$ cat config.mk
export PLATFORM = asap7
export DESIGN_NAME = tilt_motion_ctrl_flat
export DESIGN_NICKNAME = d
export VERILOG_FILES = /design/src/rtl/tilt_motion_ctrl_if.sv /design/src/rtl/tilt_motion_ctrl.sv /design/src/flat_wrapper.sv
export SDC_FILE = /design/constraint.sdc
export NUM_CORES = 1
export LEC_CHECK = 0
export BUFFER_PORTS_ARGS = -buffer_cell BUFx2_ASAP7_75t_R
export CAP_MARGIN = 10
export CELL_PAD_IN_SITES_DETAIL_PLACEMENT = 0
export CELL_PAD_IN_SITES_GLOBAL_PLACEMENT = 1
export CORE_ASPECT_RATIO = 0.9
export CORE_MARGIN = 1.5
export CORE_UTILIZATION = 45
export CORNER = TC
export CTS_CLUSTER_DIAMETER = 10
export DETAILED_ROUTE_END_ITERATION = 16
export GPL_TIMING_DRIVEN = 1
export PLACE_DENSITY = 0.77
export SLEW_MARGIN = 0
export SYNTH_ARGS = -nofsm -noshare
export SYNTH_HDL_FRONTEND = slang
export SYNTH_SLANG_ARGS = --single-unit
export TNS_END_PERCENT = 10
$ cat constraint.sdc
# times in ps, capacitances in fF
create_clock -name slowclk -period 790 [get_ports slowclk]
set_input_delay 79 -clock slowclk [delete_from_list [all_inputs] [get_ports slowclk]]
set_output_delay 79 -clock slowclk [all_outputs]
set_load 2 [all_outputs]
$ cat src/rtl/tilt_motion_ctrl_if.sv
// Sample handshake between the accelerometer front end and tilt_motion_ctrl.
//
// Handshake: a sample transfers on a rising slowclk edge where sample_valid
// and sample_ready are both high. The master holds accel_data stable while
// sample_valid is high. sample_ready may drop at any time without a transfer.
// A sample offered while sample_ready is low is simply not taken.
interface tilt_motion_ctrl_if #(
    parameter int NUM_AXES = 2,
    parameter int DATA_W   = 16
);
    logic                         sample_valid;
    logic                         sample_ready;
    logic [NUM_AXES*DATA_W-1:0]   accel_data;

    modport master (
        output sample_valid,
        output accel_data,
        input  sample_ready
    );

    modport slave (
        input  sample_valid,
        input  accel_data,
        output sample_ready
    );
endinterface

$ cat src/rtl/tilt_motion_ctrl.sv
// Accelerometer-to-position controller. Each axis runs a power-of-two
// moving-average filter, maps the filtered tilt to a capped speed outside a
// dead zone, and moves a clamped position once per accepted sample.
// state_dbg exposes the controller state for checkers.
module tilt_motion_ctrl #(
    parameter int NUM_AXES   = 2,
    parameter int DATA_W     = 16,
    parameter int POS_W      = 16,
    parameter int AVG_LOG2   = 2,
    parameter int DEADZONE   = 128,
    parameter int TILT_SHIFT = 7,
    parameter int MAX_SPEED  = 4
) (
    input  logic                        slowclk,
    input  logic                        reset_n,
    tilt_motion_ctrl_if.slave           sif,
    input  logic [NUM_AXES-1:0]         invert,
    input  logic [NUM_AXES*POS_W-1:0]   pos_init,
    input  logic [NUM_AXES*POS_W-1:0]   pos_max,
    input  logic                        recenter,
    input  logic                        freeze,
    output logic [NUM_AXES*POS_W-1:0]   pos,
    output logic                        pos_valid,
    output logic                        pos_upd,
    output logic [NUM_AXES-1:0]         moving,
    output logic [NUM_AXES-1:0]         at_min,
    output logic [NUM_AXES-1:0]         at_max,
    output logic [1:0]                  state_dbg
);
    localparam int D  = 1 << AVG_LOG2;
    localparam int AW = DATA_W + AVG_LOG2;      // accumulator width
    localparam int MW = DATA_W + 1;             // magnitude width, holds 2^(DATA_W-1)
    localparam int SW = $clog2(MAX_SPEED + 1);  // speed width
    localparam int FW = AVG_LOG2 + 1;           // fill count 0..D
    localparam int NW = POS_W + 2;              // signed next-position width

    typedef enum logic [1:0] {
        ST_INIT   = 2'd0,
        ST_IDLE   = 2'd1,
        ST_FILTER = 2'd2,
        ST_STEP   = 2'd3
    } state_t;

    state_t              state_q;
    logic [DATA_W-1:0]   win_q   [NUM_AXES][D];   // index 0 newest, D-1 oldest
    logic signed [AW-1:0] acc_q  [NUM_AXES];
    logic [FW-1:0]       fill_q;
    logic [SW-1:0]       speed_q [NUM_AXES];
    logic [NUM_AXES-1:0] dir_q;                   // 1 = move toward 0

    logic [DATA_W-1:0]   sample_w [NUM_AXES];
    logic [AW-1:0]       acc_nxt  [NUM_AXES];
    logic [SW-1:0]       spd_w    [NUM_AXES];
    logic [NUM_AXES-1:0] neg_w;
    logic [NUM_AXES*POS_W-1:0] step_pos, init_pos;
    logic [NUM_AXES-1:0] step_min, step_max, init_min, init_max;

    assign sif.sample_ready = (state_q == ST_IDLE) && !recenter;
    assign state_dbg        = state_q;

    // Per-axis datapath: window update, average, speed/direction, clamped next position.
    always_comb begin
        logic [DATA_W-1:0] avg;
        logic [MW-1:0]     avg_ext, mag, excess, quot;
        logic [NW-1:0]     cur, delta, nxt;
        logic [POS_W-1:0]  lim, clamped, ini;
        avg = '0; avg_ext = '0; mag = '0; excess = '0; quot = '0;
        cur = '0; delta = '0; nxt = '0; lim = '0; clamped = '0; ini = '0;
        step_pos = '0; init_pos = '0;
        step_min = '0; step_max = '0; init_min = '0; init_max = '0;
        neg_w = '0;
        for (int k = 0; k < NUM_AXES; k++) begin
            sample_w[k] = sif.accel_data[k*DATA_W +: DATA_W];
            acc_nxt[k]  = acc_q[k]
                        + {{AVG_LOG2{sample_w[k][DATA_W-1]}}, sample_w[k]}
                        - {{AVG_LOG2{win_q[k][D-1][DATA_W-1]}}, win_q[k][D-1]};

            // Dropping the low AVG_LOG2 bits is the arithmetic shift of the sum.
            avg     = acc_q[k][AW-1:AVG_LOG2];
            avg_ext = {avg[DATA_W-1], avg};
            mag     = avg[DATA_W-1] ? (~avg_ext + MW'(1)) : avg_ext;
            excess  = mag - MW'(DEADZONE);
            quot    = (excess >> TILT_SHIFT) + MW'(1);
            if (mag <= MW'(DEADZONE))
                spd_w[k] = '0;
            else if (quot > MW'(MAX_SPEED))
                spd_w[k] = SW'(MAX_SPEED);
            else
                spd_w[k] = quot[SW-1:0];
            neg_w[k] = avg[DATA_W-1] ^ invert[k];

            lim   = pos_max[k*POS_W +: POS_W];
            cur   = {2'b00, pos[k*POS_W +: POS_W]};
            delta = {{(NW-SW){1'b0}}, speed_q[k]};
            if (freeze)
                nxt = cur;
            else if (dir_q[k])
                nxt = cur - delta;
            else
                nxt = cur + delta;
            if (nxt[NW-1])
                clamped = '0;
            else if (nxt > {2'b00, lim})
                clamped = lim;
            else
                clamped = nxt[POS_W-1:0];
            step_pos[k*POS_W +: POS_W] = clamped;
            step_min[k] = (clamped == '0);
            step_max[k] = (clamped == lim);

            ini = (pos_init[k*POS_W +: POS_W] > lim) ? lim : pos_init[k*POS_W +: POS_W];
            init_pos[k*POS_W +: POS_W] = ini;
            init_min[k] = (ini == '0);
            init_max[k] = (ini == lim);
        end
    end

    // Controller FSM with registered outputs; recenter overrides every state.
    always_ff @(posedge slowclk or negedge reset_n) begin
        if (!reset_n) begin
            state_q   <= ST_INIT;
            pos       <= '0;
            pos_valid <= 1'b0;
            pos_upd   <= 1'b0;
            moving    <= '0;
            at_min    <= '0;
            at_max    <= '0;
            fill_q    <= '0;
            dir_q     <= '0;
            for (int k = 0; k < NUM_AXES; k++) begin
                acc_q[k]   <= '0;
                speed_q[k] <= '0;
                for (int j = 0; j < D; j++) win_q[k][j] <= '0;
            end
        end else begin
            pos_upd <= 1'b0;
            if (recenter || state_q == ST_INIT) begin
                pos       <= init_pos;
                pos_valid <= 1'b1;
                at_min    <= init_min;
                at_max    <= init_max;
                state_q   <= ST_IDLE;
            end else begin
                case (state_q)
                    ST_IDLE: begin
                        if (sif.sample_valid) begin
                            for (int k = 0; k < NUM_AXES; k++) begin
                                for (int j = D - 1; j > 0; j--) win_q[k][j] <= win_q[k][j-1];
                                win_q[k][0] <= sample_w[k];
                                acc_q[k]    <= acc_nxt[k];
                            end
                            if (fill_q < FW'(D)) fill_q <= fill_q + FW'(1);
                            state_q <= ST_FILTER;
                        end
                    end
                    ST_FILTER: begin
                        if (fill_q < FW'(D)) begin
                            state_q <= ST_IDLE;
                        end else begin
                            for (int k = 0; k < NUM_AXES; k++) speed_q[k] <= spd_w[k];
                            dir_q   <= neg_w;
                            state_q <= ST_STEP;
                        end
                    end
                    ST_STEP: begin
                        pos <= step_pos;
                        for (int k = 0; k < NUM_AXES; k++)
                            moving[k] <= (speed_q[k] != '0) && !freeze;
                        at_min  <= step_min;
                        at_max  <= step_max;
                        pos_upd <= 1'b1;
                        state_q <= ST_IDLE;
                    end
                    default: state_q <= ST_IDLE;
                endcase
            end
        end
    end
endmodule

$ cat src/flat_wrapper.sv
// flat-port wrapper written by rule: the top's interface ports become plain ports
module tilt_motion_ctrl_flat 
#(
    parameter int NUM_AXES   = 2,
    parameter int DATA_W     = 16,
    parameter int POS_W      = 16,
    parameter int AVG_LOG2   = 2,
    parameter int DEADZONE   = 128,
    parameter int TILT_SHIFT = 7,
    parameter int MAX_SPEED  = 4
)
  (slowclk, reset_n, invert, pos_init, pos_max, recenter, freeze, pos, pos_valid, pos_upd, moving, at_min, at_max, state_dbg, sif_sample_valid, sif_accel_data, sif_sample_ready);
  tilt_motion_ctrl_if #(.NUM_AXES(NUM_AXES), .DATA_W(DATA_W)) sif_i ();
  input  logic slowclk;
  input  logic reset_n;
  input  logic [NUM_AXES-1:0] invert;
  input  logic [NUM_AXES*POS_W-1:0] pos_init;
  input  logic [NUM_AXES*POS_W-1:0] pos_max;
  input  logic recenter;
  input  logic freeze;
  output logic [NUM_AXES*POS_W-1:0] pos;
  output logic pos_valid;
  output logic pos_upd;
  output logic [NUM_AXES-1:0] moving;
  output logic [NUM_AXES-1:0] at_min;
  output logic [NUM_AXES-1:0] at_max;
  output logic [1:0] state_dbg;
  input wire logic [$bits(sif_i.sample_valid)-1:0] sif_sample_valid;
  input wire logic [$bits(sif_i.accel_data)-1:0] sif_accel_data;
  output wire logic [$bits(sif_i.sample_ready)-1:0] sif_sample_ready;
  assign sif_i.sample_valid = sif_sample_valid;
  assign sif_i.accel_data = sif_accel_data;
  assign sif_sample_ready = sif_i.sample_ready;
  tilt_motion_ctrl #(.NUM_AXES(NUM_AXES), .DATA_W(DATA_W), .POS_W(POS_W), .AVG_LOG2(AVG_LOG2), .DEADZONE(DEADZONE), .TILT_SHIFT(TILT_SHIFT), .MAX_SPEED(MAX_SPEED)) u_core (.slowclk(slowclk), .reset_n(reset_n), .sif(sif_i), .invert(invert), .pos_init(pos_init), .pos_max(pos_max), .recenter(recenter), .freeze(freeze), .pos(pos), .pos_valid(pos_valid), .pos_upd(pos_upd), .moving(moving), .at_min(at_min), .at_max(at_max), .state_dbg(state_dbg));
endmodule
$ cat asap7_excerpts/config.mk
# Some lines of asap7/config.mk
# The design's config.mk overrides what is set with ?=.
export DONT_USE_CELLS          = *x1p*_ASAP7* *xp*_ASAP7*
export DONT_USE_CELLS          += SDF* ICG*
export IO_PLACER_H             ?= M4
export IO_PLACER_V             ?= M5
export MIN_ROUTING_LAYER       ?= M2
export MIN_CLK_ROUTING_LAYER   ?= M4
export MAX_ROUTING_LAYER       ?= M7
$ cat asap7_excerpts/tech.lef
# Some lines of asap7/lef/asap7_tech_1x_201209.lef
LAYER M1
  TYPE ROUTING ;
  DIRECTION VERTICAL ;
  PITCH 0.036 ;
  WIDTH 0.018 ;
END M1
LAYER M2
  TYPE ROUTING ;
  DIRECTION HORIZONTAL ;
  WIDTH 0.018 ;
  PITCH 0.045 0.036 ;
END M2
LAYER M3
  TYPE ROUTING ;
  DIRECTION VERTICAL ;
  PITCH 0.036 ;
  WIDTH 0.018 ;
END M3
LAYER M4
  TYPE ROUTING ;
  DIRECTION HORIZONTAL ;
  PITCH 0.048 ;
  WIDTH 0.024 ;
END M4
LAYER M5
  TYPE ROUTING ;
  DIRECTION VERTICAL ;
  PITCH 0.048 ;
  WIDTH 0.024 ;
END M5
LAYER M6
  TYPE ROUTING ;
  DIRECTION HORIZONTAL ;
  PITCH 0.064 ;
  WIDTH 0.032 ;
END M6
LAYER M7
  TYPE ROUTING ;
  DIRECTION VERTICAL ;
  PITCH 0.064 ;
  WIDTH 0.032 ;
  TYPE ROUTING ;
  DIRECTION VERTICAL ;
END M7
# Some lines of asap7/lef/asap7sc7p5t_28_R_1x_220121a.lef
SITE asap7sc7p5t
  CLASS CORE ;
  SIZE 0.054 BY 0.270 ;
END asap7sc7p5t
$ cat asap7_excerpts/setRC.tcl
# Some lines of asap7/setRC.tcl
# Resistance in kohm and capacitance in fF, per um of wire. Final timing uses extracted values instead.
set_layer_rc -layer M2 -resistance 4.62311E-02 -capacitance 1.84542E-01
set_layer_rc -layer M3 -resistance 3.63251E-02 -capacitance 1.53955E-01
set_layer_rc -layer M4 -resistance 2.03083E-02 -capacitance 1.89434E-01
set_layer_rc -layer M5 -resistance 1.93005E-02 -capacitance 1.71593E-01
set_layer_rc -layer M6 -resistance 1.18619E-02 -capacitance 1.76146E-01
set_layer_rc -layer M7 -resistance 1.25311E-02 -capacitance 1.47030E-01
set_wire_rc -signal -resistance 3.23151E-02 -capacitance 1.73323E-01
set_wire_rc -clock -resistance 5.13971E-02 -capacitance 1.44549E-01
$ cat asap7_excerpts/cells.lib
/* An excerpt, not the whole library; the values are those that the flow read. Cells: for some kinds
   of gate, the type with the most total area after synthesis of the first run. It also covers part
   of the worst setup path after layout of the first run. Delay tables are given for some arcs of
   that path. Of an arc's conditions, only those that set its delay on the path are kept. Further
   tables are examples, with their first few index points only. All files have the units and
   conditions of the first. Everything else is left out. */
/* asap7/lib/NLDM/asap7sc7p5t_AO_RVT_TT_nldm_211120.lib.gz */
library (asap7sc7p5t_AO_RVT_TT_nldm_211120) {
  delay_model : table_lookup;
  capacitive_load_unit (1,ff);
  leakage_power_unit : "1pW";
  time_unit : "1ps";
  voltage_unit : "1V";
  nom_temperature : 25;
  nom_voltage : 0.7;
  operating_conditions (PVT_0P7V_25C) {
    process : 1;
    temperature : 25;
    voltage : 0.7;
  }
  cell (AO21x1_ASAP7_75t_R) {
    area : 0.08748;
    leakage_power () {
      value : 121.333;
    }
    pin (Y) {
      direction : output;
      function : "(A1 * A2) + (B)";
    }
    pin (A1) {
      direction : input;
      capacitance : 0.556025;
      rise_capacitance : 0.556025;
      fall_capacitance : 0.547479;
    }
    pin (A2) {
      direction : input;
      capacitance : 0.57002;
      rise_capacitance : 0.57002;
      fall_capacitance : 0.56961;
    }
    pin (B) {
      direction : input;
      capacitance : 0.570737;
      rise_capacitance : 0.56451;
      fall_capacitance : 0.570737;
    }
  }
}
/* asap7/lib/NLDM/asap7sc7p5t_SEQ_RVT_TT_nldm_220123.lib */
library (asap7sc7p5t_SEQ_RVT_TT_nldm_220123) {
  lu_table_template (delay_template_7x7) {
    variable_1 : input_net_transition;
    variable_2 : total_output_net_capacitance;
  }
  power_lut_template (passive_power_template_7x1) {
    variable_1 : input_transition_time;
  }
  cell (DFFASRHQNx1_ASAP7_75t_R) {
    area : 0.37908;
    leakage_power () {
      value : 288.555;
    }
    pin (QN) {
      direction : output;
      function : "IQN";
      timing () {
        related_pin : "CLK";
        timing_sense : non_unate;
        timing_type : rising_edge;
        cell_fall (delay_template_7x7) {
          index_1 ("5, 10, 20, 40, 80, 160, 320");
          index_2 ("0.72, 1.44, 2.88, 5.76, 11.52, 23.04, 46.08");
          values ( \
            "52.3163, 58.133, 67.2161, 80.6453, 102.26, 141.037, 216.121", \
            "54.0278, 59.8579, 68.9454, 82.3745, 103.994, 142.767, 217.848", \
            "57.3852, 63.2169, 72.3062, 85.7377, 107.359, 146.133, 221.215", \
            "63.0432, 68.8819, 77.9739, 91.4094, 113.046, 151.79, 226.828", \
            "71.2421, 77.1001, 86.1947, 99.6339, 121.274, 160.028, 235.072", \
            "82.509, 88.3227, 97.4044, 110.844, 132.466, 171.227, 246.26", \
            "97.6352, 103.419, 112.47, 125.896, 147.549, 186.348, 261.403" \
          );
        }
      }
    }
    pin (CLK) {
      direction : input;
      capacitance : 0.462899;
      rise_capacitance : 0.462899;
      fall_capacitance : 0.461096;
      internal_power () {
        when : "(!D * !RESETN * !SETN * !QN)";
        rise_power (passive_power_template_7x1) {
          index_1 ("5, 10");
          values ( \
            "0.267014, 0.264108" \
          );
        }
      }
    }
    pin (D) {
      direction : input;
      capacitance : 0.561679;
      rise_capacitance : 0.561679;
      fall_capacitance : 0.558755;
    }
    pin (RESETN) {
      direction : input;
      capacitance : 0.73979;
      rise_capacitance : 0.73979;
      fall_capacitance : 0.737324;
    }
    pin (SETN) {
      direction : input;
      capacitance : 1.07945;
      rise_capacitance : 1.07724;
      fall_capacitance : 1.07945;
    }
    ff (IQN,IQNN) {
      clear : "!SETN";
      clocked_on : "CLK";
      next_state : "!D";
      preset : "!RESETN";
    }
  }
}
/* asap7/lib/NLDM/asap7sc7p5t_SIMPLE_RVT_TT_nldm_211120.lib.gz */
library (asap7sc7p5t_SIMPLE_RVT_TT_nldm_211120) {
  lu_table_template (delay_template_7x7_x1) {
    variable_1 : input_net_transition;
    variable_2 : total_output_net_capacitance;
  }
  cell (AND3x1_ASAP7_75t_R) {
    area : 0.08748;
    pin (Y) {
      direction : output;
      function : "(A * B * C)";
      timing () {
        related_pin : "C";
        timing_sense : positive_unate;
        timing_type : combinational;
        cell_rise (delay_template_7x7_x1) {
          index_1 ("5, 10, 20, 40, 80, 160, 320");
          index_2 ("0.72, 1.44, 2.88, 5.76, 11.52, 23.04, 46.08");
          values ( \
            "23.3016, 27.0503, 33.5195, 45.324, 68.1895, 113.614, 204.341", \
            "24.2844, 28.0267, 34.4878, 46.3021, 69.1707, 114.61, 205.326", \
            "26.0358, 29.7683, 36.2138, 48.0218, 70.8849, 116.319, 207.043", \
            "28.9377, 32.7618, 39.3041, 51.1692, 74.0579, 119.489, 210.214", \
            "33.3822, 37.2865, 43.9505, 56.0574, 79.0223, 124.483, 215.224", \
            "39.6781, 43.7865, 50.6245, 62.7533, 85.8418, 131.498, 222.377", \
            "48.1156, 52.6303, 59.9047, 72.4038, 95.6326, 141.312, 232.267" \
          );
        }
      }
    }
    pin (A) {
      direction : input;
      capacitance : 0.589755;
      rise_capacitance : 0.589102;
      fall_capacitance : 0.589755;
    }
    pin (B) {
      direction : input;
      capacitance : 0.553015;
      rise_capacitance : 0.553015;
      fall_capacitance : 0.541101;
    }
    pin (C) {
      direction : input;
      capacitance : 0.55229;
      rise_capacitance : 0.55229;
      fall_capacitance : 0.539277;
    }
  }
  cell (MAJx2_ASAP7_75t_R) {
    area : 0.13122;
    pin (Y) {
      direction : output;
      function : "(A * B) + (A * C) + (B * C)";
      timing () {
        related_pin : "C";
        timing_sense : positive_unate;
        timing_type : combinational;
        when : "(!A * B)";
        cell_fall (delay_template_7x7_x1) {
          index_1 ("5, 10, 20, 40, 80, 160, 320");
          index_2 ("1.44, 2.88, 5.76, 11.52, 23.04, 46.08, 92.16");
          values ( \
            "27.1026, 30.654, 36.5086, 46.7065, 65.8418, 103.434, 178.365", \
            "28.7274, 32.2831, 38.1369, 48.3379, 67.4714, 105.066, 179.999", \
            "31.6061, 35.1627, 41.0159, 51.2183, 70.3566, 107.958, 182.889", \
            "36.8218, 40.3671, 46.2383, 56.4334, 75.5673, 113.171, 188.101", \
            "44.6411, 48.3506, 54.463, 64.8294, 84.0649, 121.66, 196.604", \
            "55.4399, 59.5234, 65.8787, 76.5576, 95.9765, 133.694, 208.677", \
            "70.453, 75.0153, 81.9651, 93.1067, 112.764, 150.518, 225.639" \
          );
        }
      }
    }
    pin (A) {
      direction : input;
      capacitance : 0.597618;
      rise_capacitance : 0.597254;
      fall_capacitance : 0.597618;
    }
    pin (B) {
      direction : input;
      capacitance : 1.12771;
      rise_capacitance : 1.11877;
      fall_capacitance : 1.12771;
    }
    pin (C) {
      direction : input;
      capacitance : 0.95901;
      rise_capacitance : 0.95901;
      fall_capacitance : 0.958178;
    }
  }
  cell (XNOR2x2_ASAP7_75t_R) {
    area : 0.16038;
    leakage_power () {
      value : 236.537;
    }
    pin (Y) {
      direction : output;
      function : "(A * B) + (!A * !B)";
    }
    pin (A) {
      direction : input;
      capacitance : 0.972655;
      rise_capacitance : 0.968393;
      fall_capacitance : 0.972655;
    }
    pin (B) {
      direction : input;
      capacitance : 0.940348;
      rise_capacitance : 0.940348;
      fall_capacitance : 0.83577;
    }
  }
}
The excerpt's cells in the synthesized netlist of the first run --
Instances and area:
- DFFASRHQNx1 | number 217, area of all instances 82.260 um2
- XNOR2x2 | number 97, area of all instances 15.557 um2
- AO21x1 | number 143, area of all instances 12.510 um2
- AND3x1 | number 119, area of all instances 10.410 um2
- MAJx2 | number 52, area of all instances 6.823 um2
- other types (48) | number 1320, area of all instances 129.922 um2
- all cells | number 1948, area of all instances 257.483 um2

Worst setup path after layout of the first run, arc by arc --
Extracted parasitics: loads include the wires, and delays are computed at the effective capacitance, not at the whole load.
Start of the path: kind reg-to-reg, clock arrival at the launching flip-flop 90.3 ps
Arcs:
- DFFASRHQNx1 | arc CLK to QN, transitions rise to fall, wire delay to the input 0.0 ps, input transition 16.9 ps, load capacitance 1.27 fF, cell delay 60.7 ps, arrival at the output 151.0 ps
- INVx2 | arc A to Y, transitions fall to rise, wire delay to the input 0.1 ps, input transition 25.9 ps, load capacitance 2.46 fF, cell delay 15.1 ps, arrival at the output 166.3 ps
- FAx1 | arc A to CON, transitions rise to fall, wire delay to the input 0.1 ps, input transition 17.4 ps, load capacitance 1.39 fF, cell delay 21.9 ps, arrival at the output 188.2 ps
- FAx1 | arc CON to SN, transitions fall to rise, wire delay to the input 0.0 ps, input transition 33.5 ps, load capacitance 0.81 fF, cell delay 20.6 ps, arrival at the output 208.9 ps
- INVx1 | arc A to Y, transitions rise to fall, wire delay to the input 0.1 ps, input transition 39.7 ps, load capacitance 2.04 fF, cell delay 20.5 ps, arrival at the output 229.4 ps
- FAx1 | arc B to CON, transitions fall to rise, wire delay to the input 0.1 ps, input transition 23.6 ps, load capacitance 1.59 fF, cell delay 33.3 ps, arrival at the output 262.8 ps
- INVx1 | arc A to Y, transitions rise to fall, wire delay to the input 0.1 ps, input transition 47.4 ps, load capacitance 1.06 fF, cell delay 16.3 ps, arrival at the output 279.2 ps
- MAJx2 | arc C to Y, transitions fall to fall, wire delay to the input 0.1 ps, input transition 18.0 ps, load capacitance 1.01 fF, cell delay 29.9 ps, arrival at the output 309.2 ps
- MAJx2 | arc C to Y, transitions fall to fall, wire delay to the input 0.0 ps, input transition 11.5 ps, load capacitance 1.82 fF, cell delay 30.0 ps, arrival at the output 339.3 ps
- MAJx2 | arc C to Y, transitions fall to fall, wire delay to the input 0.2 ps, input transition 14.6 ps, load capacitance 1.10 fF, cell delay 29.2 ps, arrival at the output 368.7 ps
- MAJx2 | arc C to Y, transitions fall to fall, wire delay to the input 0.1 ps, input transition 13.2 ps, load capacitance 2.10 fF, cell delay 31.2 ps, arrival at the output 400.0 ps
- MAJx2 | arc C to Y, transitions fall to fall, wire delay to the input 0.2 ps, input transition 16.5 ps, load capacitance 1.12 fF, cell delay 29.8 ps, arrival at the output 430.0 ps
- [... 4 more ...]
- INVx1 | arc A to Y, transitions rise to fall, wire delay to the input 0.1 ps, input transition 47.1 ps, load capacitance 2.47 fF, cell delay 23.9 ps, arrival at the output 567.0 ps
- FAx1 | arc CI to CON, transitions fall to rise, wire delay to the input 0.2 ps, input transition 27.8 ps, load capacitance 1.50 fF, cell delay 32.0 ps, arrival at the output 599.2 ps
- INVx1 | arc A to Y, transitions rise to fall, wire delay to the input 0.1 ps, input transition 60.3 ps, load capacitance 1.08 fF, cell delay 18.0 ps, arrival at the output 617.4 ps
- MAJx2 | arc C to Y, transitions fall to fall, wire delay to the input 0.1 ps, input transition 20.4 ps, load capacitance 1.16 fF, cell delay 31.0 ps, arrival at the output 648.5 ps
- MAJx2 | arc C to Y, transitions fall to fall, wire delay to the input 0.1 ps, input transition 13.4 ps, load capacitance 1.76 fF, cell delay 30.5 ps, arrival at the output 679.0 ps
- MAJx2 | arc C to Y, transitions fall to fall, wire delay to the input 0.1 ps, input transition 14.6 ps, load capacitance 1.10 fF, cell delay 29.2 ps, arrival at the output 708.3 ps
- MAJx2 | arc C to Y, transitions fall to fall, wire delay to the input 0.1 ps, input transition 11.9 ps, load capacitance 1.24 fF, cell delay 28.8 ps, arrival at the output 737.2 ps
- INVx2 | arc A to Y, transitions fall to rise, wire delay to the input 0.1 ps, input transition 12.5 ps, load capacitance 1.53 fF, cell delay 9.2 ps, arrival at the output 746.4 ps
- FAx1 | arc CI to CON, transitions rise to fall, wire delay to the input 0.0 ps, input transition 10.1 ps, load capacitance 1.11 fF, cell delay 18.1 ps, arrival at the output 764.6 ps
- XOR2x2 | arc A to Y, transitions fall to rise, wire delay to the input 0.1 ps, input transition 38.4 ps, load capacitance 0.66 fF, cell delay 39.7 ps, arrival at the output 804.4 ps
- AND3x1 | arc C to Y, transitions rise to rise, wire delay to the input 0.1 ps, input transition 9.9 ps, load capacitance 1.05 fF, cell delay 25.9 ps, arrival at the output 830.4 ps
- XNOR2x2 | arc B to Y, transitions rise to rise, wire delay to the input 0.1 ps, input transition 20.2 ps, load capacitance 0.63 fF, cell delay 25.1 ps, arrival at the output 855.6 ps
At the end point: arrival 855.7 ps, data required time 859.2 ps, setup slack 3.5 ps

==> results.cfg, run 1 <==
[layout]
layout_common_cells = INVx1, DFFASRHQNx1, TIEHIx1
final_area_um2 = 284
final_layout_size_suffix_gt1_share_pct = 29.4
antenna_cells = 0
nNetsFinal = 2388
final_util_pct = 50.4
layout_commonest_cell = INVx1
final_cells = 2452
area_growth_pct = 10.3

[power]
clkPwrFrac_pct = 15.5
p_int_uw = 1180
switching_share_pct = 39.5
p_leak_uw = 0.188
peakVddDrop_uv = 2900
pwr-share-comb_pct = 55.7
seqPwrFrac_pct = 28.8
p_switching_uw = 769
pwr_density_cell_nw_per_um2 = 6860

[synth]
yosysWarnings = 1
synthCells = 1948
async_flop_share_pct = 100
synthAdderAreaFrac_pct = 6.69
synth-xor-area-share_pct = 7.50
synth_flop_cell = DFFASRHQNx1
yosys.area_share.simple_pct = 22.4
synth_cell_types = 53
synth_compound_area_share_pct = 23.5
avgSynthCellArea_um2 = 0.132
seq_area_frac_synth_pct = 31.9
synth_comb_area_leader = compound AO/OA/AOI/OAI gates
netlist_area_um2 = 257
synth_seq_cells = 217

[drt]
drc = 0
ant_nets = 0
dr.first_iter.drc_count = 561
vias = 19223
wire_per_inst_um = 2.49
drt-pass1-iter-count = 4
drt-total-wl_um = 6110
vias_per_cell = 7.84

[worst_setup_path]
startpoint = u_core.acc_q[1]$_DFFE_PN0P_
cp.arrival_ps = 856
worstReg2RegStart = u_core.acc_q[1]$_DFFE_PN0P_
setup.worst_path.end_class = flop
rr_endpoint = u_core.acc_q[17]$_DFFE_PN0P_
crit_required_ps = 859
cp_max_fo = 2
reg2regPathDepth = 26
r2r_setup_slack_ps = 3
crit_path_end = u_core.acc_q[17]$_DFFE_PN0P_
cp-start-kind = flop
critPathKind = reg -> reg

[timing]
period_minus_slack_ps = 787
relSlewSlack_pct = 11.8
timing.final.ws_setup_ps = 3.49
rsz0062_at_grt = true
clock.fmax_mhz = 1270
holdWs_ps = 6.06
hold_viol = 0
fin_worst_skew_ps = 11.1
slew_viol_final = 0
finalCritPeriodShare_pct = 99.6
worstMarginPinSlew_ps = 282
setup_violations = 0

[cts]
path_clk_slew_ps = 17
numCtsBuffers = 17
cts_max_level = 1
tritoncts = done
clk_root_buffer_cell = BUFx8
clock_latency_ps = 91
clock-sinks = 217
clockBufferDepth = 3

[grt]
grtUsageTotal_pct = 9.77
overflow = 0
grt_pass1_vias = 17188
grt_pass1_wl_um = 9360
grt_max_degree = 175

[floorplan]
pin_count = 146
die_area_um2 = 725
start_util_pct = 45.7
dieWidth_um = 28.2
num_rows = 83
placeableCoreArea_um2 = 564
die_h_um = 25.7

[run_status]
status = finished, final reports clean

[placement]
dp_slack_ps = -33.7
dp.final_hpwl_um = 4570
placed_area_um2 = 276
dpl.cell_count = 2413
io_buffers = 145
gp_congestion = 0.601

[job]
drv_cap = 0

[min_path]
hold_path_class = in -> async
==> power groups by stage <==
stage	sequential, uW	clock, uW	combinational, uW
3_5_place_dp	569	0	1070
5_1_grt	570	319	1140
3_3_place_gp	567	0	1060
2_1_floorplan	526	0	980
4_1_cts	562	308	1080
6_report	562	303	1090
==> per-stage QoR <==
stage	setup TNS, ps	power (uW)
global route	-57.1	2030
floorplan	0	1510
detailed placement	-96.1	1640
CTS	0	1950
global placement	-64.9	1620
finish	0	1950
==> sequential cells by signal, indices dropped and copies added, names as in the netlist, 2 cells and up <==
signal	flops
u_core.dir_q	2
u_core.state_dbg	2
u_core.moving	2
u_core.at_min	2
u_core.pos	32
u_core.at_max	2
u_core.win_q	128
u_core.acc_q	36
u_core.speed_q	6
u_core.fill_q	3
==> synth_stat cells, types with 52 or more instances <==
cell type	number	area (um^2)
INVx1	224	9.80
DFFASRHQNx1	217	82.3
AO21x1	143	12.5
NAND2x1	124	10.8
AND3x1	119	10.4
NOR2x1	114	9.97
OA21x2	105	10.7
BUFx2	103	7.51
XNOR2x2	97	15.6
AOI21x1	88	10.3
AND2x2	67	5.86
MAJx2	52	6.82
==> per-layer routing <==
| layer | vias to the layer above | wire length (um) | global-route usage (%) | part of all wire (%) |
|---|---|---|---|---|
| M1 | 6959 | - | - | - |
| M2 | 10986 | 2400 | 24.4 | 39 |
| M3 | 1158 | 2950 | 19.5 | 48 |
| M4 | 120 | 604 | 2.12 | 9.9 |
| M5 | 0 | 153 | 1.58 | 2.5 |
| M6 | 0 | 0 | 0 | 0 |
| M7 | - | 0 | 0 | 0 |
==> critical path: stages, from the launching register on <==
cell	delay [ps]
DFFASRHQNx1	61
INVx2	15
FAx1	43
INVx1	20
FAx1	33
INVx1	16
MAJx2	30
MAJx2	30
MAJx2	29
MAJx2	31
MAJx2	30
MAJx2	31
MAJx2	30
MAJx2	30
FAx1	22
INVx1	24
FAx1	32
INVx1	18
MAJx2	31
MAJx2	30
MAJx2	29
MAJx2	29
INVx2	9
FAx1	18
XOR2x2	40
AND3x1	26
XNOR2x2	25
==> worst min path at each step <==
stage	to	slack, ps	from
6_report	u_core.win_q[50]$_DFFE_PN0P_	6	reset_n
5_1_grt	u_core.win_q[57]$_DFFE_PN0P_	4	sif_accel_data[25]
4_1_cts	u_core.win_q[50]$_DFFE_PN0P_	7	sif_accel_data[18]
3_5_place_dp	u_core.win_q[101]$_DFFE_PN0P_	57	u_core.win_q[101]$_DFFE_PN0P_
3_3_place_gp	u_core.win_q[38]$_DFFE_PN0P_	57	u_core.win_q[38]$_DFFE_PN0P_
2_1_floorplan	u_core.moving[0]$_DFFE_PN0P_	55	u_core.moving[0]$_DFFE_PN0P_
==> kinds of logic after synthesis <==
logic type | count (synthesis)
XOR/XNOR | 120
other | 1
AND/OR/NAND/NOR | 622
buffers and inverters | 355
AO/OA/AOI/OAI | 530
adder cells (fa/ha/maj) | 103
flip-flops | 217
==> what timing repair did <==
action,4_1_cts,5_1_grt
endpoints found under the hold margin,23,0
hold buffers,1,0
setup buffers,4,4
setup endpoints to repair,2,4
pin swaps,3,4
gates resized for setup,0,3
==> layout make-up <==
cell class / instances / area, um^2
clock inverter: 5 / 1.05
clock buffer: 24 / 6.27
tie: 217 / 9.49
sequential: 217 / 82.3
timing repair buffer: 177 / 14.1
tap: 208 / 6.07
fill: 2987 / 280
multi-input combinational: 1375 / 155
inverter: 229 / 10.2
No activity file was read; power rests on OpenSTA's default activity.
==> run 2: changes to the inputs <==
--- a/config.mk
+++ b/config.mk
@@ -7,16 +7,17 @@
 export LEC_CHECK = 0
 export BUFFER_PORTS_ARGS = -buffer_cell BUFx2_ASAP7_75t_R
 export CAP_MARGIN = 10
-export CELL_PAD_IN_SITES_DETAIL_PLACEMENT = 0
+export CELL_PAD_IN_SITES_DETAIL_PLACEMENT = 1
 export CELL_PAD_IN_SITES_GLOBAL_PLACEMENT = 1
 export CORE_ASPECT_RATIO = 0.9
 export CORE_MARGIN = 1.5
-export CORE_UTILIZATION = 45
+export CORE_UTILIZATION = 50
 export CORNER = TC
 export CTS_CLUSTER_DIAMETER = 10
+export CTS_CLUSTER_SIZE = 16
 export DETAILED_ROUTE_END_ITERATION = 16
 export GPL_TIMING_DRIVEN = 1
-export PLACE_DENSITY = 0.77
+export PLACE_DENSITY = 0.81
 export SLEW_MARGIN = 0
 export SYNTH_ARGS = -nofsm -noshare
 export SYNTH_HDL_FRONTEND = slang
==> constraint.sdc (replaced) <==
# times in ps, capacitances in fF
create_clock -name slowclk -period 850 [get_ports slowclk]
set_input_delay 85 -clock slowclk [delete_from_list [all_inputs] [get_ports slowclk]]
set_output_delay 85 -clock slowclk [all_outputs]
set_load 2 [all_outputs]
==> results.cfg, run 2 (synthesized netlist as in run 1, its figures left out) <==
[run_status]
status = finished, final reports clean

[timing]
relSlewSlack_pct = 3.89
timing.final.ws_setup_ps = 37.6
fin_worst_skew_ps = 9.22
worstMarginPinSlew_ps = 308
tns_ps = 0
setup_violations = 0
finalCritPeriodShare_pct = 95.6
period_minus_slack_ps = 812
hold_viol = 0
slew_viol_final = 0
rsz0062_at_grt = false
clock.fmax_mhz = 1230

[layout]
final_cells = 2382
final_util_pct = 55.1
antenna_cells = 0
layout_common_cells = INVx1, DFFASRHQNx1, TIEHIx1
largest_register = u_core.win_q
nNetsFinal = 2375
area_growth_pct = 8.92
final_layout_size_suffix_gt1_share_pct = 28.6
largestRegisters = u_core.win_q (128), u_core.acc_q (36), u_core.pos (32)
fillers = 3672
layout_commonest_cell = INVx1
largest_reg_flops = 128

[drt]
drt-total-wl_um = 6330
drc = 0
drt-pass1-iter-count = 4
ant_nets = 0
vias_per_cell = 8.09
wire_per_inst_um = 2.66
vias = 19263
dr.first_iter.drc_count = 579

[grt]
overflow = 0
grt_max_degree = 138
grt_pass1_wl_um = 9780
grt_pass1_vias = 17863
grtUsageTotal_pct = 11.2

[worst_setup_path]
cp.arrival_ps = 879
max_stage_delay_ps = 57
path_delay_family = adder cells
crit_top_cell = MAJx2
crit_required_ps = 917
cp-start-kind = flop
crit_slowest_cell = FAx1
critPathKind = reg -> reg
critPathBufInv = 6
cp_max_fo = 2
setup.worst_path.end_class = flop

[placement]
gp_congestion = 0.580
dpl.cell_count = 2357
dp_slack_ps = 13.4
io_buffers = 145
dp.final_hpwl_um = 4800

[floorplan]
placeableCoreArea_um2 = 509
die_h_um = 24.5
dieWidth_um = 26.9
start_util_pct = 50.6
die_area_um2 = 660
pin_count = 146
num_rows = 79

[job]
drv_cap = 0

[cts]
cts_max_level = 1
clockBufferDepth = 3
clock-sinks = 217
path_clk_slew_ps = 16
clk_root_buffer_cell = BUFx8
tritoncts = done
numCtsBuffers = 19
post-cts-setup-buffer-count = 0
clock_latency_ps = 91

[power]
pwr_density_cell_nw_per_um2 = 6350
power.total_uw = 1780
peakVddDrop_uv = 2100
p_leak_uw = 0.185

[min_path]
hold_path_class = in -> reg
[run 2: report_power, final]
group          leakage, uW  total (uW)  internal, uW  switching (uW)
logic                0.135         987           512             474
registers           0.0397         525           407             118
clock network      0.00986         269           146             123
[run 2: timing repair]
| action | CTS | global route |
|---|---|---|
| endpoints found under the setup margin | 0 | 0 |
| resized for setup | 0 | 0 |
| endpoints found under the hold margin | 0 | 1 |
| hold buffers | 0 | 1 |
[run 2: through the flow]
stage / hold WS (ps) / instance area [um^2]
5_1_grt: 12.3 / 280
2_1_floorplan: 54.8 / 267
4_1_cts: 4.16 / 280
6_report: 16.0 / 280
3_3_place_gp: 56.7 / 273
3_5_place_dp: 57.4 / 273
[run 2: cell type report]
class / count / area, um^2 / area share, %
clock buffer: 19 / 5.66 / 2.02
clock inverter: 5 / 1.28 / 0.457
inverter: 229 / 10.1 / 3.61
multi-input combinational: 1375 / 155 / 55.2
sequential: 217 / 82.3 / 29.3
tap: 158 / 4.61 / 1.64
tie: 217 / 9.49 / 3.38
timing repair buffer: 162 / 12.3 / 4.38
[run 2: worst paths after layout]
path / from / to / slack, ps / depth (start not counted)
max: u_core.acc_q[1]$_DFFE_PN0P_ / u_core.acc_q[17]$_DFFE_PN0P_ / 38 / 26
min reg2reg: u_core.win_q[98]$_DFFE_PN0P_ / u_core.win_q[98]$_DFFE_PN0P_ / 57 / 1
min: sif_accel_data[13] / u_core.win_q[125]$_DFFE_PN0P_ / 16 / 2
max in group asynchronous: reset_n / u_core.at_max[0]$_DFFE_PN0P_ / 651 / 3
min in group asynchronous: reset_n / u_core.win_q[50]$_DFFE_PN0P_ / 17 / 2
max reg2reg: u_core.acc_q[1]$_DFFE_PN0P_ / u_core.acc_q[17]$_DFFE_PN0P_ / 38 / 26
[run 2: metal layers]
layer | global-route usage [%] | wire length, um | vias to the layer above
M6 | 0 | 2 | 0
M1 | - | - | 6922
M5 | 1.70 | 154 | 3
M3 | 22.5 | 3080 | 1146
M4 | 2.24 | 642 | 123
M2 | 27.9 | 2450 | 11069
M7 | 0 | 0 | -
==> run 3: changes to the inputs <==
--- a/config.mk
+++ b/config.mk
@@ -5,19 +5,20 @@
 export SDC_FILE = /design/constraint.sdc
 export NUM_CORES = 1
 export LEC_CHECK = 0
+export ABC_AREA = 1
 export BUFFER_PORTS_ARGS = -buffer_cell BUFx2_ASAP7_75t_R
 export CAP_MARGIN = 10
 export CELL_PAD_IN_SITES_DETAIL_PLACEMENT = 1
 export CELL_PAD_IN_SITES_GLOBAL_PLACEMENT = 1
 export CORE_ASPECT_RATIO = 0.9
 export CORE_MARGIN = 1.5
-export CORE_UTILIZATION = 50
+export CORE_UTILIZATION = 49
 export CORNER = TC
 export CTS_CLUSTER_DIAMETER = 10
 export CTS_CLUSTER_SIZE = 16
 export DETAILED_ROUTE_END_ITERATION = 16
 export GPL_TIMING_DRIVEN = 1
-export PLACE_DENSITY = 0.81
+export PLACE_DENSITY = 0.8
 export SLEW_MARGIN = 0
 export SYNTH_ARGS = -nofsm -noshare
 export SYNTH_HDL_FRONTEND = slang
==> constraint.sdc (replaced) <==
# times in ps, capacitances in fF
create_clock -name slowclk -period 770 [get_ports slowclk]
set_input_delay 77 -clock slowclk [delete_from_list [all_inputs] [get_ports slowclk]]
set_output_delay 77 -clock slowclk [all_outputs]
set_load 10 [all_outputs]
==> results.cfg, run 3 <==
[drt]
drt-total-wl_um = 6770
dr.first_iter.drc_count = 404
ant_nets = 0
vias_per_cell = 7.27
wire_per_inst_um = 2.32
vias = 21219
drt-pass1-iter-count = 4
drc = 0

[cts]
clock_latency_ps = 96
clockBufferDepth = 3
numCtsBuffers = 22
tritoncts = done
path_clk_slew_ps = 14
clock-sinks = 217
clk_root_buffer_cell = BUFx8
cts_max_level = 1

[timing]
worstMarginPinSlew_ps = 386
relSlewSlack_pct = -20.6
fin_worst_skew_ps = 10.2
holdWs_ps = -23.9
finalCritPeriodShare_pct = 95.6
clock.fmax_mhz = 1360
setup_violations = 0
slew_viol_final = 112
period_minus_slack_ps = 736
hold_viol = 6

[power]
switching_share_pct = 46.6
seqPwrFrac_pct = 23.9
pwr-share-comb_pct = 61.1
clkPwrFrac_pct = 15.0
pwr_density_cell_nw_per_um2 = 7360
p_leak_uw = 0.204
peakVddDrop_uv = 2240
p_switching_uw = 1100
power.total_uw = 2350
p_int_uw = 1250

[floorplan]
pin_count = 146
die_area_um2 = 750
die_h_um = 26.1
num_rows = 85
placeableCoreArea_um2 = 589
start_util_pct = 49.5
dieWidth_um = 28.7

[layout]
fillers = 4393
largest_register = u_core.win_q
antenna_cells = 0
layout_commonest_cell = INVx1
final_util_pct = 54.2
final_area_um2 = 319
largest_reg_flops = 128
largestRegisters = u_core.win_q (128), u_core.acc_q (36), u_core.pos (32)
layout_common_cells = INVx1, NOR2x1, OAI21x1
final_layout_size_suffix_gt1_share_pct = 18.2
nNetsFinal = 2852
area_growth_pct = 9.70

[run_status]
status = finished with violations
violations = hold timing, slew limit

[worst_setup_path]
crit_required_ps = 845
setup.worst_path.end_class = flop
path_depth = 28
worstReg2RegStart = u_core.win_q[65]$_DFFE_PN0P_
path_delay_family = adder cells
cp.arrival_ps = 811
crit_top_cell = FAx1
cp-start-kind = flop
startpoint = u_core.win_q[65]$_DFFE_PN0P_
crit_path_end = u_core.acc_q[35]$_DFFE_PN0P_
reg2regPathDepth = 28
crit_slowest_cell = DFFASRHQNx1
rr_endpoint = u_core.acc_q[35]$_DFFE_PN0P_
critPathBufInv = 7
critPathKind = reg -> reg
cp_max_fo = 3
max_stage_delay_ps = 55
r2r_setup_slack_ps = 34

[synth]
synth_compound_area_share_pct = 26.9
synth_area_leader_cell = DFFASRHQNx1
synthAdderAreaFrac_pct = 3.94
yosysWarnings = 1
yosys.area_share.simple_pct = 28.0
synth_common_cells = INVx1, NOR2x1, OAI21x1
async_flop_share_pct = 100
netlist_area_um2 = 291
synthCells = 2405
synth_flop_cell = DFFASRHQNx1
avgSynthCellArea_um2 = 0.121
seq_area_frac_synth_pct = 28.3
synth_seq_cells = 217
synth_top_area_share_pct = 28.3
synth-xor-area-share_pct = 4.09
synth_cell_types = 43
netlist_top_cells_area = DFFASRHQNx1, OAI21x1, NOR2x1
synth_comb_area_leader = simple AND/OR/NAND/NOR gates
synth_most_common_cell = INVx1

[grt]
grt_max_degree = 126
overflow = 0
grt_pass1_wl_um = 10700
grtUsageTotal_pct = 10.8
grt_pass1_vias = 20482

[min_path]
hold_path_class = in -> async

[placement]
io_buffers = 145
dp.final_hpwl_um = 5280
placed_area_um2 = 309
gp_congestion = 0.595

[job]
drv_cap = 0
-- run 3: cell types whose count changed after synthesis, moves of 44 or more --
cell / delta
INVx1: +104
NAND3x1: +60
NOR2x1: +207
AND3x1: -44
OA21x2: -62
NAND2x1: +78
XNOR2x2: -81
MAJx2: -44
OAI21x1: +211
AO21x1: +101
-- run 3: routing by layer --
metal / wire length, um / global-route usage (%) / vias up
M5: 154 / 1.57 / 0
M7: 0 / 0 / -
M6: 0 / 0 / 0
M4: 545 / 1.83 / 112
M3: 3400 / 22.7 / 927
M1: - / - / 8046
M2: 2670 / 26.0 / 12134
-- run 3: area by class of cell --
cell class	instances	area [um^2]	share of cell area [%]
flip-flops and latches	217	82.3	25.8
well taps	213	6.21	1.94
tie cells	217	9.49	2.97
inverters	340	15.1	4.74
multi-input cells	1708	183	57.3
repair buffers	192	14.7	4.61
clock buffers	24	7.03	2.20
clock inverters	9	1.55	0.484
-- run 3: logic make-up after synthesis --
logic type / Yosys count
AOI/OAI and AO/OA: 721
xor gates and xnor gates: 74
adders and majority gates: 59
buffers and inverters: 479
DFF: 217
other: 1
and+or+nand+nor: 854
-- run 3: through the flow --
step | cells | setup WS [ps] | setup TNS, ps
detailed placement | 2865 | -19.0 | -19.0
floorplan | 2621 | 38.0 | 0
global placement | 2865 | -12.0 | -12.0
global route | 2920 | -1.23 | -1.23
CTS | 2912 | 5.32 | 0
finish | 2920 | 34.0 | 0
-- run 3: timing repair --
item / in CTS / in global routing
endpoints found under the setup margin: 0 / 1
endpoints found under the hold margin: 14 / 5
hold buffers: 14 / 5
setup buffers: 0 / 3
gates resized for setup: 0 / 0
-- run 3: power by group through the flow --
stage | combinational (uW) | clock [uW] | sequential [uW]
after floorplan | 1310 | 0 | 527
after global placement | 1400 | 0 | 563
after detailed placement | 1430 | 0 | 567
after CTS | 1440 | 357 | 561
after global routing | 1510 | 369 | 569
final | 1440 | 353 | 560
-- run 3: worst min-delay path by stage --
stage	from	to	slack, ps	cells after the start
floorplan	u_core.pos_valid$_DFFE_PN0P_	u_core.pos_valid$_DFFE_PN0P_	54	1
global placement	u_core.win_q[32]$_DFFE_PN0P_	u_core.win_q[16]$_DFFE_PN0P_	56	1
detailed placement	u_core.win_q[107]$_DFFE_PN0P_	u_core.win_q[91]$_DFFE_PN0P_	56	1
CTS	sif_accel_data[4]	u_core.win_q[116]$_DFFE_PN0P_	0.3	2
global route	sif_accel_data[15]	u_core.win_q[127]$_DFFE_PN0P_	0.1	2
finish	reset_n	u_core.win_q[119]$_DFFE_PN0P_	-24	1
